[src/rtl/calc_pkg.sv]
// Shared constants for the calculator control-path counters:
// mode encoding and the per-edge count operation codes.
package calc_pkg;

  localparam logic MODE_SAT  = 1'b0;
  localparam logic MODE_WRAP = 1'b1;

  localparam logic [2:0] OP_HOLD = 3'd0;
  localparam logic [2:0] OP_UP   = 3'd1;
  localparam logic [2:0] OP_DOWN = 3'd2;
  localparam logic [2:0] OP_LOAD = 3'd3;
  localparam logic [2:0] OP_FIX  = 3'd4;

endpackage

[src/rtl/load_reg.sv]
// W-bit register with synchronous reset to a parameterised value
// and a load enable; holds its value otherwise.
module load_reg #(
  parameter int           W       = 5,
  parameter logic [W-1:0] RST_VAL = '0
) (
  input  logic         i_clk,
  input  logic         i_rst,
  input  logic         i_load,
  input  logic [W-1:0] i_d,
  output logic [W-1:0] o_q
);

  always_ff @(posedge i_clk) begin
    if (i_rst)
      o_q <= RST_VAL;
    else if (i_load)
      o_q <= i_d;
  end

endmodule

[src/rtl/bounded_updown_counter.sv]
// Up/down counter bounded by runtime-loadable min/max registers, with a
// programmable step, saturate or wrap mode, and wrap/err event pulses.
module bounded_updown_counter
  import calc_pkg::*;
#(
  parameter int           N       = 5,
  parameter logic [N-1:0] RST_MAX = {N{1'b1}}
) (
  input  logic         clk,
  input  logic         rst,
  input  logic         up,
  input  logic         down,
  input  logic         ldcnt,
  input  logic         ldmin,
  input  logic         ldmax,
  input  logic         mode,
  input  logic [N-1:0] step,
  input  logic [N-1:0] in,
  output logic [N-1:0] out,
  output logic [N-1:0] min_q,
  output logic [N-1:0] max_q,
  output logic         at_min,
  output logic         at_max,
  output logic         wrap,
  output logic         err
);

  logic [N-1:0] r_out;
  logic         r_wrap;
  logic         r_err;

  logic [2:0]   w_op;
  logic [N:0]   w_sum;
  logic [N:0]   w_span;
  logic [N-1:0] w_nextOut;
  logic         w_nextWrap;
  logic         w_minLoad;
  logic         w_maxLoad;
  logic         w_nextErr;

  // A simultaneous min/max load collapses the range to one point and is
  // always legal; a lone load must not cross the other bound.
  assign w_minLoad = ldmin & (ldmax | (in <= max_q));
  assign w_maxLoad = ldmax & (ldmin | (in >= min_q));
  assign w_nextErr = (ldmin & ~ldmax & (in > max_q)) | (ldmax & ~ldmin & (in < min_q));

  load_reg #(.W(N), .RST_VAL('0)) u_minReg (
    .i_clk (clk),
    .i_rst (rst),
    .i_load(w_minLoad),
    .i_d   (in),
    .o_q   (min_q)
  );

  load_reg #(.W(N), .RST_VAL(RST_MAX)) u_maxReg (
    .i_clk (clk),
    .i_rst (rst),
    .i_load(w_maxLoad),
    .i_d   (in),
    .o_q   (max_q)
  );

  // An out-of-range count is pulled back before any up/down is honoured.
  always_comb begin
    w_op = OP_HOLD;
    if (ldcnt)
      w_op = OP_LOAD;
    else if ((r_out < min_q) || (r_out > max_q))
      w_op = OP_FIX;
    else if ((up ^ down) && (step != '0))
      w_op = up ? OP_UP : OP_DOWN;
  end

  assign w_sum  = {1'b0, r_out} + {1'b0, step};
  assign w_span = {1'b0, r_out} - {1'b0, min_q};

  always_comb begin
    w_nextOut  = r_out;
    w_nextWrap = 1'b0;
    case (w_op)
      OP_LOAD: begin
        if (in < min_q)
          w_nextOut = min_q;
        else if (in > max_q)
          w_nextOut = max_q;
        else
          w_nextOut = in;
      end
      OP_FIX: w_nextOut = (r_out < min_q) ? min_q : max_q;
      OP_UP: begin
        if (w_sum > {1'b0, max_q}) begin
          w_nextOut  = (mode == MODE_WRAP) ? min_q : max_q;
          w_nextWrap = (mode == MODE_WRAP);
        end else begin
          w_nextOut = w_sum[N-1:0];
        end
      end
      OP_DOWN: begin
        // w_span is only used when the count is in range, so it never underflows.
        if ({1'b0, step} > w_span) begin
          w_nextOut  = (mode == MODE_WRAP) ? max_q : min_q;
          w_nextWrap = (mode == MODE_WRAP);
        end else begin
          w_nextOut = r_out - step;
        end
      end
      default: w_nextOut = r_out;
    endcase
  end

  always_ff @(posedge clk) begin
    if (rst) begin
      r_out  <= '0;
      r_wrap <= 1'b0;
      r_err  <= 1'b0;
    end else begin
      r_out  <= w_nextOut;
      r_wrap <= w_nextWrap;
      r_err  <= w_nextErr;
    end
  end

  assign out    = r_out;
  assign wrap   = r_wrap;
  assign err    = r_err;
  assign at_min = (r_out == min_q);
  assign at_max = (r_out == max_q);

endmodule
[config.mk]
export PLATFORM = ihp-sg13g2
export DESIGN_NAME = bounded_updown_counter
export DESIGN_NICKNAME = d
export VERILOG_FILES = /design/src/rtl/calc_pkg.sv /design/src/rtl/load_reg.sv /design/src/rtl/bounded_updown_counter.sv
export SDC_FILE = /design/constraint.sdc
export NUM_CORES = 1
export LEC_CHECK = 0
export BUFFER_PORTS_ARGS = -buffer_cell sg13g2_buf_2
export CORE_MARGIN = 20
export CORE_UTILIZATION = 45
export CTS_CLUSTER_DIAMETER = 30
export CTS_CLUSTER_SIZE = 8
export DETAILED_ROUTE_END_ITERATION = 16
export PLACE_DENSITY = 0.69
export SLEW_MARGIN = 15
export SYNTH_ARGS = -nofsm -noshare
export SYNTH_HDL_FRONTEND = slang
export SYNTH_SLANG_ARGS = --single-unit
[constraint.sdc]
create_clock -name clk -period 1.99 [get_ports clk]
set_input_delay 0.2985 -clock clk [delete_from_list [all_inputs] [get_ports clk]]
set_output_delay 0.2985 -clock clk [all_outputs]
set_load 0.02 [all_outputs]
==> reports/results.tsv, run 1 <==
stage	metric	value	unit
detailed_routing	vias per cell	6.26	
flow_run	MaxCap Viol Count	0	
pwr	Power Internal	0.000941	W
placed_design	port bufs	36	
placed_design	GPL Wtd Cong	0.499	
setup_path	worst r2r dst	out[3]$_SDFFE_PP0P_	
setup_path	CP endpoint kind	register	
pwr	Comb pwr share	51.5	%
cells_and_area	antenna diode count	0	
detailed_routing	via count	2705	
detailed_routing	Remaining DRCs	0	
floorplanning	Core Rows	25	
setup_path	CP Class	register to register	
sta	Worst Skew	0.00373	ns
floorplanning	Initial Utilization	46.8	%
floorplanning	Die Width	138	µm
synthesis	Most used DFF post-synth	dfrbpq_1	
setup_path	CP Cell Sequence	nand2b_2 -> nand3_1 -> nand4_1 -> nand4_1 -> buf_2 -> or2_1 -> nor2_1 -> buf_1 -> nand3_1 -> mux2_1 -> o21ai_1	
synthesis	Seq/Total Area, Yosys	19.4	%
detailed_routing	DR iter-0 viols	219	
global_route	total gr overflow	0	
detailed_routing	final WL	10.2	mm
clock_network	clock slew at reported path FFs	0.04	ns
sta	Max Fclk	528	MHz
pwr	LEAKAGE	286	nW
setup_path	max incr delay on CP	0.26	ns
global_route	GRT Overall Usage	7.22	%
cells_and_area	area delta synth->final	12.2	%
outcome	outcome	finished, final reports clean	
detailed_routing	first drt pass iteration count	4	
pwr	P per Cell Area	312	nW/µm²
cells_and_area	most frequent cells in the layout	buf_2, buf_1, a21oi_1	
setup_path	Setup crit start kind	register	
cells_and_area	Nets	449	
pwr	Flop pwr share	35.8	%
global_route	largest net degree at the start of global routing	9	
synthesis	Avg Inst Size Synth	12.1	µm²
cells_and_area	share of cells above drive strength 1	13.2	%
detailed_routing	Metal2 Routed Length	5.04	mm
synthesis	post-synthesis sequential element count	17	
floorplanning	Die Area	18900	µm²
detailed_routing	antenna-violating nets left	0	
pwr	peak supply drop	3170	µV
detailed_routing	Metal3 routed WL	4.34	mm
min_path	Hold Path Class	input port to register	
synthesis	Mapped Area	4280	µm²
setup_path	crit-path max FO	8	
synthesis	Warnings, synthesis	1	
synthesis	Syn Inst Count	354	
pwr	Clk pwr share	12.6	%
floorplanning	Core Box Area	9160	µm²
sta	setup TNS	0	ns
setup_path	R2R cell count	11	
clock_network	CTS buffer count	5	
cells_and_area	multi-input logic area	2970	µm²
cells_and_area	commonest non-fill, non-tap cell in the layout	buf_2	
sta	relative slew slack	88.8	%
placed_design	placed cell area	4670	µm²
min_path	HP Start	rst	
clock_network	Skew-Pair Late Insertion Delay	0.19	ns
sta	final period utilization	95.1	%
clock_network	clock root buffer	buf_4	
synthesis	Synth area leader	dfrbpq_1	
sta	Setup WS post-layout	0.0974	ns
setup_path	CP Data Required Time	2.05	ns
placed_design	hpwl dp	8.40	mm
sta	max-slew violation count	0	
setup_path	WP data arrival	1.95	ns
min_path	worst hold stages	2	
sta	Least-Margin Pin Slew	0.282	ns
min_path	Hold Path Sink	u_minReg.o_q[3]$_SDFFE_PP0P_	
pwr	Net Sw Frac	37.1	%
detailed_routing	routed len/inst	23.5	µm
sta	RSZ-0062 raised after global routing	no	
floorplanning	# Taps	0	
sta	Final setup viols	0	
pwr	Psw	0.000557	W
setup_path	Setup crit start	out[2]$_SDFFE_PP0P_	
global_route	vias in the first global route	2547	
floorplanning	Die Ht	138	µm
global_route	first-pass GRT wire length	15.9	mm
cells_and_area	FF/Latch Area	835	µm²
cells_and_area	Core Util, Final	52.5	%
sta	minimum clock period	1.89	ns
setup_path	register-to-register setup slack	0.1	ns
global_route	antenna violations before repair	0	
sta	max-fanout violation count	0	
floorplanning	I/O Pins	37	
clock_network	clock sinks	17	
synthesis	largest cells by area after synthesis	dfrbpq_1, mux2_1, a21oi_1	
clock_network	CTS tree	built	
synthesis	share of the synthesized area in the top cell type	19.4	%
clock_network	maximum clock path buffer count	2	
detailed_routing	Metal4 wire len	766	µm
setup_path	worst r2r src	out[2]$_SDFFE_PP0P_	
sta	final hold viol count	0	
synthesis	Synth cell types	36	
setup_path	crit path max-delay cell type	dfrbpq_1	
cells_and_area	Final Instance Area	4810	µm²
cells_and_area	fillers	579	
clock_network	H-tree depth	2	
placed_design	worst slack, placed	0.0565	ns
-- flip-flops by register name, summed over array words and instances (netlist names) --
register / cells
err: 1
out: 5
u_maxReg.o_q: 5
u_minReg.o_q: 5
wrap: 1
-- Yosys cell counts, types with 2 or more instances --
master and instances:
buf_2 5, a21o_1 4, nand2b_1 13, a221oi_1 12, buf_16 2, xor2_1 11, nor2_1 28, or2_1 11
buf_8 2, nand4_1 6, a22oi_1 10, a21oi_2 3, a21oi_1 34, o21ai_1 31, nand2_1 29, and2_1 3
nor2b_1 18, dfrbpq_1 17, nand3b_1 3, nand3_1 20, xnor2_1 7, buf_1 9, nor2b_2 2, or3_1 3
buf_4 5, nor4_1 4, inv_1 29, nor3_1 4, nand2b_2 3, mux2_1 20
-- metrics by stage --
step	hold WS [ns]	power, W	cells
after CTS	0.261	0.00149	427
after global placement	0.412	0.00128	419
after floorplan	0.416	0.00113	370
final	0.264	0.00150	432
after detailed placement	0.418	0.00129	419
after global routing	0.261	0.00160	432
-- worst max-delay path, delay by kind of cell, from the launching register on --
kind	cells	cell delay [ns]
muxes	1	0.14
AOI/OAI and AO/OA	1	0.05
and+or+nand+nor	7	0.97
buffers and inverters	2	0.34
DFF	1	0.26
-- layout make-up --
| type | instances | area share, % |
|---|---|---|
| tie cells | 17 | 2.57 |
| repair buffers | 77 | 13.1 |
| inverters | 29 | 3.28 |
| flip-flops and latches | 17 | 17.4 |
| clock buffers | 5 | 1.51 |
| clock inverters | 3 | 0.340 |
| multi-input cells | 284 | 61.8 |
-- power by group through the flow --
stage               Sequential [W]  Combinational [W]  Clock [W]
CTS                       0.000535           0.000756   0.000195
global route              0.000542           0.000843   0.000215
floorplan                 0.000548           0.000585          0
global placement          0.000540           0.000739          0
finish                    0.000537           0.000772   0.000189
detailed placement        0.000541           0.000751          0
-- worst max path at each step --
| stage | end | slack, ns |
|---|---|---|
| floorplan | out[1]$_SDFFE_PP0P_ | 0.20 |
| global placement | out[2]$_SDFFE_PP0P_ | 0.09 |
| detailed placement | out[2]$_SDFFE_PP0P_ | 0.06 |
| CTS | out[3]$_SDFFE_PP0P_ | 0.04 |
| global route | out[3]$_SDFFE_PP0P_ | 0.003 |
| finish | out[3]$_SDFFE_PP0P_ | 0.1 |
-- layer usage --
layer / vias up / GRT usage (%) / share of wire (%)
Metal1: 1377 / - / -
Metal3: 111 / 10.9 / 43
Metal4: 0 / 0.0736 / 7.5
Metal2: 1217 / 18.9 / 50
Metal5: - / 0 / 0
-- logic make-up after synthesis --
family	count (synthesis)	share of synthesized area, %
AND/OR/NAND/NOR	151	31.6
AO/OA/AOI/OAI	94	22.6
buffers and inverters	52	11.2
multiplexers	21	8.94
XOR/XNOR	18	6.10
flip-flops	17	19.4
other	1	0.169
-- repair_timing --
item,CTS,global route
resized for setup,0,3
setup buffers,0,5
endpoints found under the setup margin,0,6
hold buffers,0,0
Power figures use the tool's default switching activity.
==> run 2: changes to the inputs <==
--- a/config.mk
+++ b/config.mk
@@ -6,6 +6,7 @@
 export NUM_CORES = 1
 export LEC_CHECK = 0
 export BUFFER_PORTS_ARGS = -buffer_cell sg13g2_buf_2
+export CORE_ASPECT_RATIO = 1.1
 export CORE_MARGIN = 20
 export CORE_UTILIZATION = 45
 export CTS_CLUSTER_DIAMETER = 30
==> reports/results.tsv, run 2 (synthesis results as in run 1) <==
stage	metric	value	unit
outcome	outcome	finished, final reports clean	
cells_and_area	multi-input logic area	2960	µm²
floorplanning	Core Box Area	9100	µm²
setup_path	CP Cell Sequence	buf_1 -> or2_1 -> a221oi_1 -> or3_1 -> a21oi_1 -> or3_1 -> a221oi_1 -> a221oi_1 -> buf_2 -> mux2_1 -> o21ai_1	
cells_and_area	share of cells above drive strength 1	13.0	%
setup_path	CP Data Required Time	2.06	ns
cells_and_area	commonest non-fill, non-tap cell in the layout	buf_2	
cells_and_area	most frequent cells in the layout	buf_2, buf_1, a21oi_1	
clock_network	maximum clock path buffer count	2	
detailed_routing	Metal2 Routed Length	5.48	mm
clock_network	H-tree depth	2	
setup_path	crit path max-delay cell type	a221oi_1	
setup_path	crit-path max FO	8	
cells_and_area	fillers	593	
flow_run	MaxCap Viol Count	0	
global_route	total gr overflow	0	
sta	relative slew slack	88.8	%
placed_design	GPL Wtd Cong	0.499	
sta	max-fanout violation count	0	
setup_path	CP endpoint kind	register	
floorplanning	Core Rows	26	
sta	final hold viol count	0	
detailed_routing	vias per cell	6.04	
detailed_routing	antenna-violating nets left	0	
global_route	largest net degree at the start of global routing	9	
global_route	vias in the first global route	2458	
detailed_routing	final WL	10.1	mm
detailed_routing	routed len/inst	23.4	µm
detailed_routing	DR iter-0 viols	198	
sta	final period utilization	96.2	%
floorplanning	Initial Utilization	47.1	%
detailed_routing	Metal4 wire len	460	µm
detailed_routing	via count	2598	
sta	Max Fclk	522	MHz
cells_and_area	area delta synth->final	11.7	%
placed_design	hpwl dp	8.30	mm
setup_path	crit-path leading delay family	compound AO/OA/AOI/OAI gates	
sta	max-slew violation count	0	
floorplanning	# Taps	0	
clock_network	Skew-Pair Late Insertion Delay	0.19	ns
clock_network	clock root buffer	buf_4	
floorplanning	Die Width	133	µm
clock_network	clock sinks	17	
setup_path	CP Class	register to register	
setup_path	Setup crit start kind	register	
min_path	Hold Path Class	input port to register	
detailed_routing	first drt pass iteration count	4	
detailed_routing	Remaining DRCs	0	
placed_design	port bufs	36	
setup_path	WP data arrival	1.99	ns
cells_and_area	antenna diode count	0	
sta	Least-Margin Pin Slew	0.282	ns
pwr	peak supply drop	3660	µV
setup_path	crit-path most repeated cell	a221oi_1	
global_route	antenna violations before repair	0	
sta	setup TNS	0	ns
pwr	LEAKAGE	281	nW
sta	minimum clock period	1.91	ns
sta	Final setup viols	0	
clock_network	CTS tree	built	
pwr	P per Cell Area	312	nW/µm²
floorplanning	I/O Pins	37	
clock_network	CTS buffer count	5	
cells_and_area	Core Util, Final	52.6	%
sta	Worst Skew	0.00437	ns
detailed_routing	Metal3 routed WL	4.11	mm
global_route	GRT Overall Usage	7.27	%
clock_network	Hold Buf Count CTS	0	
setup_path	Crit path buffers/inverters	2	
setup_path	max incr delay on CP	0.27	ns
cells_and_area	Nets	447	
clock_network	clock slew at reported path FFs	0.04	ns
floorplanning	Die Area	18900	µm²
cells_and_area	FF/Latch Area	835	µm²
floorplanning	Die Ht	142	µm
global_route	first-pass GRT wire length	15.4	mm
## run 2: changes by cell type in the layout (fill, tap and decap cells not counted), sizes merged
cell,change
buf,-2
## run 2: area by class of cell
class                      instances  share of cell area (%)
multi-input combinational        284                    62.0
inverter                          29                    3.30
tie                               17                    2.58
sequential                        17                    17.4
clock inverter                     3                   0.341
timing repair buffer              75                    12.9
clock buffer                       5                    1.52
## run 2: power by group
part	switching, W	internal [W]	total, W
clock network	0.0000933	0.0000970	0.000191
registers	0.0000357	0.000500	0.000536
logic	0.000429	0.000338	0.000767
## run 2: worst register-to-register path: cells and delay by family, from the launching register on
| family | cells | stage delay, ns |
|---|---|---|
| AO/OA/AOI/OAI | 5 | 0.66 |
| buffers and inverters | 2 | 0.26 |
| flip-flops | 1 | 0.22 |
| multiplexers | 1 | 0.16 |
| AND/OR/NAND/NOR | 3 | 0.50 |
## run 2: per-stage QoR
stage / instance area [µm²] / std cells / power (W) / worst slack [ns] / hold WS, ns
after detailed placement: 4670 / 419 / 0.00129 / 0.0444 / 0.455
after floorplan: 4400 / 370 / 0.00113 / 0.199 / 0.416
after global routing: 4780 / 430 / 0.00158 / -0.0135 / 0.239
final: 4780 / 430 / 0.00149 / 0.0759 / 0.252
after global placement: 4670 / 419 / 0.00127 / 0.128 / 0.456
after CTS: 4760 / 427 / 0.00148 / 0.0511 / 0.247
## run 2: worst paths after layout
kind / start / end / slack (ns) / cells after the start
worst max register to register: out[1]$_SDFFE_PP0P_ / out[4]$_SDFFE_PP0P_ / 0.08 / 11
worst max-delay path: out[1]$_SDFFE_PP0P_ / out[4]$_SDFFE_PP0P_ / 0.08 / 11
worst min register to register: out[2]$_SDFFE_PP0P_ / out[2]$_SDFFE_PP0P_ / 0.49 / 4
worst min-delay path: rst / u_minReg.o_q[2]$_SDFFE_PP0P_ / 0.25 / 2
## run 2: layer usage
metal	global-route usage [%]	part of all wire, %	vias up
Metal2	19.7	55	1135
Metal5	0	0	-
Metal3	10.6	41	90
Metal1	-	-	1373
Metal4	0.102	4.6	0
## run 2: repair_timing
item,in CTS,in global routing
resized for setup,0,3
hold endpoints to repair,0,0
setup buffers,0,3
setup endpoints to repair,0,6
==> run 3: changes to the inputs <==
--- a/config.mk
+++ b/config.mk
@@ -8,11 +8,11 @@
 export BUFFER_PORTS_ARGS = -buffer_cell sg13g2_buf_2
 export CORE_ASPECT_RATIO = 1.1
 export CORE_MARGIN = 20
-export CORE_UTILIZATION = 45
+export CORE_UTILIZATION = 40
 export CTS_CLUSTER_DIAMETER = 30
 export CTS_CLUSTER_SIZE = 8
 export DETAILED_ROUTE_END_ITERATION = 16
-export PLACE_DENSITY = 0.69
+export PLACE_DENSITY = 0.63
 export SLEW_MARGIN = 15
 export SYNTH_ARGS = -nofsm -noshare
 export SYNTH_HDL_FRONTEND = slang
==> reports/results.tsv, run 3 (synthesis results as in run 1) <==
stage	metric	value	unit
detailed_routing	first drt pass iteration count	5	
cells_and_area	Core Util, Final	46.1	%
cells_and_area	share of cells above drive strength 1	13.2	%
sta	final period utilization	92.5	%
floorplanning	Die Area	20600	µm²
pwr	P per Cell Area	313	nW/µm²
setup_path	Setup crit start kind	register	
setup_path	crit-path most repeated cell	a221oi_1	
placed_design	placed cell area	4680	µm²
clock_network	CTS buffer count	5	
sta	minimum clock period	1.84	ns
setup_path	register-to-register setup slack	0.15	ns
sta	max-fanout violation count	0	
clock_network	clock root buffer	buf_4	
cells_and_area	antenna diode count	0	
pwr	LEAKAGE	363	nW
floorplanning	I/O Pins	37	
global_route	first-pass GRT wire length	15.6	mm
sta	hold_ws	0.264	ns
sta	Max Fclk	543	MHz
placed_design	GPL Wtd Cong	0.488	
placed_design	placed cell count	420	
detailed_routing	Metal3 routed WL	4.30	mm
global_route	GRT Overall Usage	6.70	%
sta	setup TNS	0	ns
sta	final hold viol count	0	
global_route	antenna violations before repair	0	
detailed_routing	DR iter-0 viols	173	
sta	Least-Margin Pin Slew	0.294	ns
pwr	Net Sw Frac	37.4	%
setup_path	WP data arrival	1.91	ns
pwr	Psw	0.000561	W
pwr	Clk pwr share	13.1	%
cells_and_area	commonest non-fill, non-tap cell in the layout	buf_2	
detailed_routing	Metal4 wire len	643	µm
clock_network	H-tree depth	2	
floorplanning	Initial Utilization	41.1	%
global_route	largest net degree at the start of global routing	9	
setup_path	crit-path max FO	8	
clock_network	maximum clock path buffer count	2	
pwr	Comb pwr share	51.8	%
flow_run	MaxCap Viol Count	0	
outcome	outcome	finished, final reports clean	
detailed_routing	antenna-violating nets left	0	
setup_path	max incr delay on CP	0.29	ns
cells_and_area	most frequent cells in the layout	buf_2, buf_1, a21oi_1	
clock_network	clock slew at reported path FFs	0.04	ns
floorplanning	# Taps	0	
sta	max-slew violation count	0	
placed_design	port bufs	36	
pwr	Power Internal	0.000941	W
cells_and_area	Cell Count, Final, Fillers Out	432	
cells_and_area	Nets	449	
detailed_routing	vias per cell	6.09	
clock_network	Skew-Pair Late Insertion Delay	0.19	ns
floorplanning	Die Width	139	µm
setup_path	CP Class	register to register	
sta	RSZ-0062 raised after global routing	yes	
detailed_routing	routed len/inst	24.0	µm
clock_network	CTS tree	built	
setup_path	CP Data Required Time	2.06	ns
global_route	total gr overflow	0	
cells_and_area	Final Instance Area	4800	µm²
min_path	Hold Path Class	input port to register	
detailed_routing	Remaining DRCs	0	
floorplanning	Core Rows	28	
pwr	Flop pwr share	35.1	%
setup_path	CP endpoint kind	register	
setup_path	crit path max-delay cell type	dfrbpq_1	
cells_and_area	fillers	701	
detailed_routing	Metal2 Routed Length	5.40	mm
global_route	vias in the first global route	2432	
cells_and_area	area delta synth->final	12.1	%
placed_design	hpwl dp	8.56	mm
sta	Final setup viols	0	
floorplanning	Die Ht	149	µm
detailed_routing	via count	2629	
floorplanning	Core Box Area	10400	µm²
setup_path	CP Cell Sequence	xor2_1 -> nor2_1 -> a221oi_1 -> a221oi_1 -> nor4_2 -> buf_2 -> mux2_1 -> a221oi_1 -> o21ai_1	
sta	relative slew slack	88.3	%
pwr	peak supply drop	2730	µV
clock_network	clock sinks	17	
detailed_routing	final WL	10.4	mm
sta	Worst Skew	0.00504	ns
-- run 3: cell count changes in the layout (fill, tap and decap cells not counted) --
cell | previous run | this run
dfrbpq_1 | 16 | 17
dfrbpq_2 | 1 | 0
buf_2 | 39 | 41
-- run 3: power by group through the flow --
stage	registers, W	logic (W)	clock network (W)
finish	0.000527	0.000779	0.000197
global route	0.000531	0.000848	0.000217
CTS	0.000527	0.000763	0.000200
detailed placement	0.000532	0.000758	0
global placement	0.000531	0.000749	0
floorplan	0.000548	0.000585	0
-- run 3: path summary, 6_finish.rpt --
check | cells after the start | start | endpoint
max | 9 | u_minReg.o_q[3]$_SDFFE_PP0P_ | out[1]$_SDFFE_PP0P_
min | 2 | rst | u_minReg.o_q[4]$_SDFFE_PP0P_
max reg2reg | 9 | u_minReg.o_q[3]$_SDFFE_PP0P_ | out[1]$_SDFFE_PP0P_
min reg2reg | 2 | u_minReg.o_q[3]$_SDFFE_PP0P_ | u_minReg.o_q[3]$_SDFFE_PP0P_
-- run 3: metal layers --
layer / track usage (%) / part of all wire, %
Metal2: 18.0 / 52
Metal3: 9.80 / 41
Metal4: 0.162 / 6.2
Metal5: 0 / 0.21
-- run 3: layout make-up --
| class | count | area, µm² | share of cell area [%] |
|---|---|---|---|
| Sequential cell | 17 | 833 | 17.3 |
| Clock buffer | 5 | 72.6 | 1.51 |
| Clock inverter | 3 | 16.3 | 0.340 |
| Timing Repair Buffer | 77 | 633 | 13.2 |
| Tie cell | 17 | 123 | 2.57 |
| Inverter | 29 | 158 | 3.29 |
| Multi-Input combinational cell | 284 | 2960 | 61.8 |
-- run 3: critical path: cells and delay by family (launching register included) --
kind,cells,cell delay (ns)
AOI/OAI and AO/OA,4,0.59
and+or+nand+nor,2,0.25
buffers and inverters,1,0.17
DFF,1,0.29
xor gates and xnor gates,1,0.25
muxes,1,0.18
-- run 3: timing repair --
action	in CTS	in global routing
setup buffers	0	4
hold endpoints to repair	0	0
hold buffers	0	0
gates resized for setup	0	3
setup endpoints to repair	0	6
-- run 3: metrics by stage --
step	setup WS [ns]	total power, W
final	0.150	0.00150
after CTS	0.0745	0.00149
after detailed placement	0.0615	0.00129
after floorplan	0.199	0.00113
after global routing	-0.0167	0.00160
after global placement	0.0652	0.00128
